<file path="src/rtl/receiver.sv">
// receiver: two-wire serial-to-parallel receiver with start/stop framing and error detection
module receiver #(
    parameter int MESSAGE_LENGTH = 8
) (
    input  logic                      clk,
    input  logic                      rst,
    input  logic                      sda,
    input  logic                      scl,
    output logic [MESSAGE_LENGTH-1:0] data,
    output logic                      valid,
    output logic                      busy,
    output logic                      error
);
    localparam int CW = $clog2(MESSAGE_LENGTH);
    typedef enum logic {IDLE, RECV} state_t;
    state_t                    state;
    logic                      sda_q, scl_q, sda_p, scl_p;
    logic [CW-1:0]             bit_cnt;
    logic [MESSAGE_LENGTH-1:0] shift, shift_nx;
    logic                      rise, start, stop, last;
    assign rise  = !scl_p && scl_q;
    assign start = scl_p && scl_q && sda_p && !sda_q;
    assign stop  = scl_p && scl_q && !sda_p && sda_q;
    assign last  = bit_cnt == CW'(MESSAGE_LENGTH - 1);
    always_comb begin
        shift_nx          = shift;
        shift_nx[bit_cnt] = sda_q;
    end
    always_ff @(posedge clk) begin
        if (rst) begin
            sda_q   <= 1'b1;
            scl_q   <= 1'b1;
            sda_p   <= 1'b1;
            scl_p   <= 1'b1;
            state   <= IDLE;
            bit_cnt <= '0;
            shift   <= '0;
            data    <= '0;
            valid   <= 1'b0;
            busy    <= 1'b0;
            error   <= 1'b0;
        end else begin
            sda_q <= sda;
            scl_q <= scl;
            sda_p <= sda_q;
            scl_p <= scl_q;
            valid <= 1'b0;
            error <= 1'b0;
            if (state == IDLE) begin
                if (start) begin
                    state   <= RECV;
                    busy    <= 1'b1;
                    bit_cnt <= '0;
                    shift   <= '0;
                end
            end else if (start) begin
                error   <= 1'b1;
                bit_cnt <= '0;
                shift   <= '0;
            end else if (stop) begin
                error <= 1'b1;
                state <= IDLE;
                busy  <= 1'b0;
            end else if (rise) begin
                shift <= shift_nx;
                if (last) begin
                    data  <= shift_nx;
                    valid <= 1'b1;
                    state <= IDLE;
                    busy  <= 1'b0;
                end else begin
                    bit_cnt <= bit_cnt + CW'(1);
                end
            end
        end
    end
endmodule

</file>
<file path="config.mk">
export PLATFORM = asap7
export DESIGN_NAME = receiver
export DESIGN_NICKNAME = d
export VERILOG_FILES = /design/src/rtl/receiver.sv
export SDC_FILE = /design/constraint.sdc
export NUM_CORES = 1
export LEC_CHECK = 0
export BUFFER_PORTS_ARGS = -buffer_cell BUFx2_ASAP7_75t_R
export CORE_ASPECT_RATIO = 0.8
export CORE_MARGIN = 1.2
export CORE_UTILIZATION = 52
export CORNER = WC
export CTS_CLUSTER_SIZE = 20
export DETAILED_ROUTE_END_ITERATION = 12
export HOLD_SLACK_MARGIN = 6.0
export PLACE_DENSITY = 0.86
export SLEW_MARGIN = 20
export SYNTH_ARGS = -nofsm -noshare
export SYNTH_HDL_FRONTEND = slang
export SYNTH_SLANG_ARGS = --single-unit
</file>
<file path="constraint.sdc">
# times in ps, capacitances in fF
create_clock -name clk -period 313 [get_ports clk]
set_input_delay 62.6 -clock clk [delete_from_list [all_inputs] [get_ports clk]]
set_output_delay 62.6 -clock clk [all_outputs]
set_load 1 [all_outputs]
</file>
==> results of run 1 <==
[worst max path at each step]
stage | startpoint | endpoint | cells after the start
after floorplan | scl_q | shift[3] | 5
after global placement | bit_cnt[0] | data[2] | 5
after detailed placement | bit_cnt[1] | bit_cnt[0] | 5
after CTS | bit_cnt[0] | data[0] | 5
after global routing | bit_cnt[2] | data[0] | 5
final | bit_cnt[2] | bit_cnt[0] | 5
[timing repair]
item / 4_1_cts / 5_1_grt
hold endpoints to repair: 0 / 2
hold buffers: 0 / 2
pin swaps: 1 / 9
setup buffers: 4 / 1
endpoints found under the setup margin: 15 / 18
gates resized for setup: 9 / 9
[sequential cells by signal, indices dropped and copies added (netlist names)]
signal	flops
sda_q	1
sda_p	1
state	1
busy	1
shift	7
bit_cnt	3
scl_q	1
data	8
scl_p	1
valid	1
error	1
[cells in the final DEF (no fill, tap or decap), types with 2 or more instances in the layout]
cell type  instances
AND2x2             3
AND3x1             2
AND3x2             2
AND4x1             6
AOI211x1           2
AOI21x1            6
BUFx2             27
BUFx3              5
BUFx6f             5
DFFHQNx1          26
INVx1             18
INVx2              2
NAND2x1            7
NOR2x1             5
OA211x2            2
OA21x2             5
OA31x2             4
OAI21x1            2
OAI22x1            6
OR2x2              8
OR3x1              7
XNOR2x2            2
[power breakdown]
| part | internal [uW] | leakage (uW) | switching [uW] |
|---|---|---|---|
| clock | 8.99 | 0.00389 | 24.5 |
| sequential | 78.1 | 0.0687 | 1.18 |
| combinational | 4.93 | 0.228 | 5.85 |
[per-stage QoR]
step	utilization	setup slack, ps	hold slack, ps	area, sq um
6_report	0.651	-0.797	11.6	22.0
5_1_grt	0.651	-10.2	9.26	22.0
4_1_cts	0.635	-2.08	8.74	21.4
3_5_place_dp	0.607	-6.76	77.4	20.5
3_3_place_gp	0.607	0.781	77.6	20.5
2_1_floorplan	-	2.82	74.9	18.6
[routing by layer]
| metal | GRT usage | vias to the layer above | routed length [microns] |
|---|---|---|---|
| M1 | - | 510 | - |
| M2 | 0.131 | 669 | 121 |
| M3 | 0.131 | 64 | 171 |
| M4 | 0.0236 | 12 | 28 |
| M5 | 0.0168 | 0 | 10 |
| M6 | 0 | 0 | 0 |
| M7 | 0 | - | 0 |
[cells by family after synthesis]
kind of cell | after synthesis | synth area share
buffers and inverters | 31 | 0.108
AO/OA/AOI/OAI | 30 | 0.229
flip-flops | 26 | 0.408
AND/OR/NAND/NOR | 47 | 0.238
XOR/XNOR | 2 | 0.0173
[area by class of cell]
type | instances | area (sq um) | area share
Inverter | 20 | 0.904 | 0.0411
Clock buffer | 3 | 0.219 | 0.00994
Timing Repair Buffer | 34 | 2.92 | 0.133
Tap cell | 38 | 1.11 | 0.0504
Multi-Input combinational cell | 79 | 9.20 | 0.418
Clock inverter | 1 | 0.0729 | 0.00331
Sequential cell | 26 | 7.58 | 0.345
[critical path: stages (launching register included)]
cell and delay (ps):
DFFHQNx1 117, BUFx2 45, OR3x1 25, AND3x2 42, XNOR2x2 55, NOR2x1 16
==> impl_metrics.env, run 1 <==
export IMPL_outcome="complete, but fails checks"
export IMPL_violations="setup timing"
export IMPL_min_to="state"
export IMPL_drtAntennaViolNets=0
export IMPL_syn2layout_area_growth_pct=18.5
export IMPL_antennaDiodeCount=0
export IMPL_cts_tree="done"
export IMPL_ys_flop_type="DFFHQNx1"
export IMPL_synth_common_cells="26 x DFFHQNx1, 20 x INVx1, 9 x OR2x2"
export IMPL_p_leak_uw=0.300
export IMPL_min_period_over_period=1.00
export IMPL_die_area_sq_um=70.3
export IMPL_cp_arrival_ps=377
export IMPL_yosys_area_top_type="DFFHQNx1"
export IMPL_whs_path_depth=2
export IMPL_clock_sinks=26
export IMPL_n_fill_cell=170
export IMPL_viasPerCell=6.24
export IMPL_ir_worst_vdd_v=0.00179
export IMPL_grt_max_degree=16
export IMPL_grt_pass1_wl_microns=548
export IMPL_grt_pass1_vias=1198
export IMPL_setup_violations=2
export IMPL_critPathCaptureType="flop"
export IMPL_finalNonFillerCells=201
export IMPL_core_region_area_sq_um=33.8
export IMPL_dp_cells=190
export IMPL_die_h_microns=7.74
export IMPL_rsz0062_at_grt="yes"
export IMPL_ys_seq_area_frac=0.408
export IMPL_pwr_density_cell_nw_per_um2=5630
export IMPL_vias=1255
export IMPL_fin_tns_setup_ps=-1.14
export IMPL_start_kind="flop"
export IMPL_drv_cap=0
export IMPL_synthCells=136
export IMPL_ys_ff_latch=26
export IMPL_hold_path_class="input port to flop"
export IMPL_routed_wl_microns=332
export IMPL_fin_ws_ps=-0.797
export IMPL_worst_ep_required_time_ps=376
export IMPL_slew_violations=0
export IMPL_synth_most_common_cell="DFFHQNx1"
export IMPL_path_class="flop to flop"
export IMPL_synth_top_area_frac=0.408
export IMPL_ctsHtreeMaxLevel=1
export IMPL_worst_clock_skew_ps=11.1
export IMPL_worstReg2RegEnd="bit_cnt[0]"
export IMPL_synth_area_leaders="DFFHQNx1 41%, INVx1 4.7%, OA31x2 4.7%"
export IMPL_grtUsageTotal=0.0624
export IMPL_relSlewSlack=0.621
export IMPL_grt_overflow=0
export IMPL_clkLatencyLatePin_ps=80
export IMPL_dr_pass1_iters=2
export IMPL_die_w_microns=9.08
export IMPL_drc=0
export IMPL_ys_warn_count=1
export IMPL_async_flop_share=0
export IMPL_power_uw=124
export IMPL_start_util=0.549
export IMPL_cts_root_buffer="BUFx2"
export IMPL_hpwl_microns=252
export IMPL_syn_area_per_cell_sq_um=0.136
export IMPL_tightest_slew_ps=121
export IMPL_num_rows=19
export IMPL_cts_buffers=3
export IMPL_synth_area_sq_um=18.6
export IMPL_fin_nets=168
export IMPL_r2r_cells=5
export IMPL_hold_viol=0
export IMPL_critPathMaxFanout=4
export IMPL_pin_count=15
export IMPL_max_freq_ghz=3.19
export IMPL_yosysUniqueCellTypes=28
export IMPL_synth_nets=140
export IMPL_io_buffers=14
export IMPL_drive_above_1_share=0.448
export IMPL_drt_iter0_markers=20
export IMPL_min_from="rst"
export IMPL_place_congestion=0.481
export IMPL_fin_crit_ps=314
export IMPL_path_clk_slew_ps=68
export IMPL_regToRegSetupSlack_ps=-0.8
export IMPL_reg2reg_from="bit_cnt[2]"
export IMPL_wl_per_cell_microns=1.65
export IMPL_clock_tree_buffer_depth=2
(Power assumes the default switching activity.)
==> run 2: changes to the inputs <==
--- a/config.mk
+++ b/config.mk
@@ -8,12 +8,13 @@
 export BUFFER_PORTS_ARGS = -buffer_cell BUFx2_ASAP7_75t_R
 export CORE_ASPECT_RATIO = 0.8
 export CORE_MARGIN = 1.2
-export CORE_UTILIZATION = 52
+export CORE_UTILIZATION = 54
 export CORNER = WC
+export CTS_BUF_LIST = BUFx4_ASAP7_75t_R BUFx8_ASAP7_75t_R
 export CTS_CLUSTER_SIZE = 20
 export DETAILED_ROUTE_END_ITERATION = 12
 export HOLD_SLACK_MARGIN = 6.0
-export PLACE_DENSITY = 0.86
+export PLACE_DENSITY = 0.89
 export SLEW_MARGIN = 20
 export SYNTH_ARGS = -nofsm -noshare
 export SYNTH_HDL_FRONTEND = slang
==> run 2 against run 1 <==
Net effect:
- the run still ends with setup timing unresolved
- register-to-register slack worse by 8 ps
- die area is 2.7% lower
- clock-buffer cell count stayed put
- first-iteration DRC count is 50% higher
- combinational power hardly changed
- clock power is 13% higher
- global-route usage is 0.41 points lower
- sequential power hardly changed
- sequential cell count stayed put
- utilization is 4.4 points higher
- total power is 3.6% higher
==> impl_metrics.env, run 2 (synthesis gave the netlist of run 1 again) <==
export IMPL_path_clk_slew_ps=39
export IMPL_critPathMaxFanout=7
export IMPL_antennaDiodeCount=0
export IMPL_hold_path_class="input port to flop"
export IMPL_crit_path_max_incr_delay_ps=114
export IMPL_worst_clock_skew_ps=5.96
export IMPL_rsz0062_at_grt="yes"
export IMPL_clkLatencyLatePin_ps=79
export IMPL_pwr_density_cell_nw_per_um2=5860
export IMPL_num_rows=18
export IMPL_power_uw=128
export IMPL_place_congestion=0.493
export IMPL_clock_tree_buffer_depth=2
export IMPL_top_register="data"
export IMPL_wl_m2_microns=122
export IMPL_ir_worst_vdd_v=0.00200
export IMPL_wl_per_cell_microns=1.61
export IMPL_fin_nets=170
export IMPL_cts_root_buffer="BUFx4"
export IMPL_outcome="complete, but fails checks"
export IMPL_start_util=0.589
export IMPL_wl_m3_microns=164
export IMPL_violations="setup timing"
export IMPL_path_class="flop to flop"
export IMPL_dr_wl_m4_microns=26
export IMPL_n_fill_cell=136
export IMPL_cp_arrival_ps=381
export IMPL_worst_ep_required_time_ps=372
export IMPL_p_leak_uw=0.294
export IMPL_dr_pass1_iters=2
export IMPL_grt_max_degree=16
export IMPL_pin_count=15
export IMPL_vias=1273
export IMPL_critPathCaptureType="flop"
export IMPL_core_region_area_sq_um=31.5
export IMPL_switching_share=0.236
export IMPL_cp_cell_sequence="NOR2x2 > AO32x2 > OR2x2 > AOI21x1"
export IMPL_clock_sinks=26
export IMPL_min_period_over_period=1.03
export IMPL_power_frac_comb=0.088
export IMPL_syn2layout_area_growth_pct=18.0
export IMPL_stdcell_area_sq_um=21.9
export IMPL_fin_crit_ps=321
export IMPL_drv_cap=0
export IMPL_grt_pass1_wl_microns=519
export IMPL_top_layer_used="M5"
export IMPL_viasPerCell=6.33
export IMPL_routed_wl_microns=324
export IMPL_mostFrequentLayoutCells="30 x BUFx2, 26 x DFFHQNx1, 20 x INVx1"
export IMPL_hpwl_microns=233
export IMPL_cp_top_family="flip-flops"
export IMPL_critPathSlowestCell="DFFHQNx1"
export IMPL_fin_ws_ps=-8.41
export IMPL_die_h_microns=7.64
export IMPL_drc=0
export IMPL_cts_tree="done"
export IMPL_sequentialPowerShare=0.618
export IMPL_worst_path_buf_inv=0
export IMPL_max_freq_ghz=3.11
export IMPL_reg_top3="data x8, shift x7, bit_cnt x3"
export IMPL_final_common_cell="BUFx2"
export IMPL_drive_above_1_share=0.436
export IMPL_dpl_cell_area_sq_um=20.9
export IMPL_intPower_uw=97.7
export IMPL_grt_overflow=0
export IMPL_grt_pass1_vias=1203
export IMPL_drtAntennaViolNets=0
export IMPL_tightest_slew_ps=122
export IMPL_post_place_ws_ps=-13.0
export IMPL_clkPwrFrac=0.294
export IMPL_grtUsageTotal=0.0584
export IMPL_setup_violations=10
export IMPL_die_w_microns=8.95
export IMPL_drt_iter0_markers=30
export IMPL_start_kind="flop"
export IMPL_largest_register_ffs=8
export IMPL_ctsHtreeMaxLevel=1
export IMPL_io_buffers=14
export IMPL_power_switching_uw=30.3
export IMPL_hold_viol=0
export IMPL_cts_buffers=3
export IMPL_die_area_sq_um=68.4
export IMPL_slew_violations=0
export IMPL_relSlewSlack=0.619
run 2: final timing paths:
kind                            depth (start not counted)       end    start  slack, ps
worst min register to register                          1   data[5]  data[5]         77
worst max register to register                          4  shift[2]    scl_q         -8
worst max-delay path                                    4  shift[2]    scl_q         -8
worst min-delay path                                    2     scl_q      scl         15
run 2: layer usage:
metal | vias up | track usage
M3 | 69 | 0.118
M4 | 15 | 0.0201
M2 | 675 | 0.124
M7 | - | 0
M1 | 514 | -
M5 | 0 | 0.0214
M6 | 0 | 0
run 2: timing repair:
action	CTS	global route
pin swaps	0	10
hold endpoints to repair	0	0
hold buffers	0	0
endpoints found under the setup margin	12	17
resized for setup	2	5
setup buffers	3	1
run 2: power by group through the flow:
stage,sequential [uW],clock [uW],combinational [uW]
2_1_floorplan,82.4,0,8.05
3_3_place_gp,82.5,0,10.1
3_5_place_dp,82.5,0,10.4
4_1_cts,79.2,38.0,10.5
5_1_grt,79.3,40.3,11.8
6_report,79.3,37.8,11.3
run 2: layout make-up:
| cell class | instances | area, sq um | area share |
|---|---|---|---|
| repair buffers | 36 | 2.77 | 0.126 |
| flip-flops and latches | 26 | 7.58 | 0.346 |
| clock buffers | 3 | 0.306 | 0.0140 |
| well taps | 36 | 1.05 | 0.0479 |
| clock inverters | 1 | 0.0729 | 0.00333 |
| inverters | 20 | 0.875 | 0.0399 |
| multi-input cells | 79 | 9.24 | 0.422 |
run 2: worst reg2reg max path, delay by kind of cell (launching register included):
family | cells | stage delay, ps
compound gates | 2 | 99
flops | 1 | 114
simple gates | 2 | 90
run 2: through the flow:
step,std cells,TNS [ps],utilization,hold slack (ps)
finish,201,-57.6,0.695,15.4
global route,201,-204,0.695,13.0
CTS,200,-2.49,0.684,14.8
detailed placement,193,-46.0,0.664,78.8
global placement,193,-15.4,0.664,77.7
floorplan,136,0,-,74.9
==> run 3: changes to the inputs <==
--- a/config.mk
+++ b/config.mk
@@ -6,7 +6,6 @@
 export NUM_CORES = 1
 export LEC_CHECK = 0
 export BUFFER_PORTS_ARGS = -buffer_cell BUFx2_ASAP7_75t_R
-export CORE_ASPECT_RATIO = 0.8
 export CORE_MARGIN = 1.2
 export CORE_UTILIZATION = 54
 export CORNER = WC
==> run 3 against run 2 <==
Net effect:
- the run now ends clean
- global-route usage down 0.092 points
- die area decreased by 0.26%
- clock power rose by 17%
- register-to-register slack gained 17 ps
- critical path depth unchanged
- utilization down 2.7 points
- worst setup slack improved by 17 ps
- sequential cell count did not move
- total power is 4.3% higher
- critical path type unchanged
==> impl_metrics.env, run 3 (synthesis gave the netlist of run 1 again) <==
export IMPL_outcome="finished clean"
export IMPL_start_kind="flop"
export IMPL_reg_top3="data x8, shift x7, bit_cnt x3"
export IMPL_slew_violations=0
export IMPL_worst_clock_skew_ps=5.05
export IMPL_tightest_slew_ps=128
export IMPL_dpl_cell_area_sq_um=20.7
export IMPL_hpwl_microns=235
export IMPL_relSlewSlack=0.599
export IMPL_worstReg2RegEnd="data[5]"
export IMPL_r2r_cells=4
export IMPL_ir_worst_vdd_v=0.00447
export IMPL_clkLatencyLatePin_ps=78
export IMPL_final_common_cell="DFFHQNx1"
export IMPL_reg2reg_from="bit_cnt[1]"
export IMPL_critPathCaptureType="flop"
export IMPL_finalNonFillerCells=203
export IMPL_regToRegSetupSlack_ps=9
export IMPL_routed_wl_microns=305
export IMPL_worstSetupStartpoint="bit_cnt[1]"
export IMPL_viasPerCell=6.15
export IMPL_whs_path_depth=2
export IMPL_rsz0062_at_grt="yes"
export IMPL_ctsHtreeMaxLevel=1
export IMPL_grt_overflow=0
export IMPL_drc=0
export IMPL_n_fill_cell=163
export IMPL_min_from="scl"
export IMPL_dr_pass1_iters=2
export IMPL_path_clk_slew_ps=41
export IMPL_whs_ps=15.5
export IMPL_grt_max_degree=15
export IMPL_cts_root_buffer="BUFx4"
export IMPL_dp_cells=195
export IMPL_mostFrequentLayoutCells="26 x DFFHQNx1, 24 x BUFx2, 19 x INVx1"
export IMPL_worst_ep_required_time_ps=370
export IMPL_num_rows=21
export IMPL_max_freq_ghz=3.29
export IMPL_core_region_area_sq_um=32.8
export IMPL_fin_nets=166
export IMPL_die_w_microns=8.26
export IMPL_clock_sinks=26
export IMPL_postLayoutCoreUtil=0.668
export IMPL_die_h_microns=8.26
export IMPL_pwr_density_cell_nw_per_um2=6110
export IMPL_drv_cap=0
export IMPL_top_register="data"
export IMPL_path_class="flop to flop"
export IMPL_place_congestion=0.454
export IMPL_cts_hold_fix_buffers=0
export IMPL_io_buffers=14
export IMPL_drive_above_1_share=0.435
export IMPL_largest_register_ffs=8
export IMPL_antennaDiodeCount=0
export IMPL_min_period_over_period=0.972
export IMPL_hold_viol=0
export IMPL_grt_pass1_wl_microns=511
export IMPL_critPathMaxFanout=6
export IMPL_grt_pass1_vias=1189
export IMPL_cp_arrival_ps=362
export IMPL_p_leak_uw=0.293
export IMPL_stdcell_area_sq_um=21.9
export IMPL_min_to="scl_q"
export IMPL_drtAntennaViolNets=0
export IMPL_hold_path_class="input port to flop"
export IMPL_cts_buffers=3
export IMPL_vias=1249
export IMPL_start_util=0.567
export IMPL_cts_tree="done"
export IMPL_setup_violations=0
export IMPL_syn2layout_area_growth_pct=17.9
export IMPL_fin_crit_ps=304
export IMPL_drt_iter0_markers=36
export IMPL_die_area_sq_um=68.3
export IMPL_pin_count=15
export IMPL_grtUsageTotal=0.0574
export IMPL_clock_tree_buffer_depth=2
export IMPL_wl_per_cell_microns=1.50
## run 3: cell count changes in the layout (fill, tap and decap cells not counted), sizes merged
cell  change
INV       -1
BUF       -3
## run 3: routing by layer
metal | up-vias | GRT usage | wire length (microns)
M4 | 10 | 0.0183 | 27
M2 | 665 | 0.124 | 116
M5 | 0 | 0.0171 | 8
M1 | 506 | - | -
M3 | 68 | 0.119 | 153
M7 | - | 0 | 0
M6 | 0 | 0 | 0
## run 3: through the flow
stage | setup TNS [ps] | setup WS, ps | power (uW)
2_1_floorplan | 0 | 2.82 | 90.4
4_1_cts | 0 | 2.48 | 133
3_3_place_gp | -4.26 | -2.06 | 91.9
6_report | 0 | 8.62 | 134
3_5_place_dp | -36.4 | -11.0 | 92.1
5_1_grt | -15.7 | -4.95 | 136
## run 3: power breakdown
group / internal, uW / leakage (uW) / total (uW) / switching, uW
registers: 78.0 / 0.0687 / 79.2 / 1.14
logic: 4.56 / 0.216 / 10.5 / 5.72
clock network: 22.0 / 0.00825 / 44.1 / 22.1
total: 105 / 0.293 / 134 / 29.0
## run 3: cell type report
type / instances / area, sq um / share of cell area
tap: 42 / 1.22 / 0.0560
inverter: 20 / 0.889 / 0.0406
clock buffer: 4 / 0.481 / 0.0220
timing repair buffer: 32 / 2.57 / 0.117
multi-input combinational: 79 / 9.14 / 0.418
sequential: 26 / 7.58 / 0.346
## run 3: worst max-delay path: stages, from the launching register on
cell and delay (ps):
DFFHQNx1 104, INVx1 52, OA31x2 46, OR3x1 57
OAI22x1 25
## run 3: how the worst max path moves through the flow
stage / to / slack, ps / cells after the start
5_1_grt: data[3] / -5 / 5
2_1_floorplan: shift[3] / 3 / 5
4_1_cts: data[2] / 2 / 5
3_3_place_gp: data[2] / -2 / 5
3_5_place_dp: data[2] / -11 / 5
6_report: data[5] / 9 / 4
## run 3: repair_timing
item | CTS | global route
setup endpoints to repair | 8 | 12
setup buffers | 3 | 1
gates resized for setup | 2 | 10
pin swaps | 0 | 3
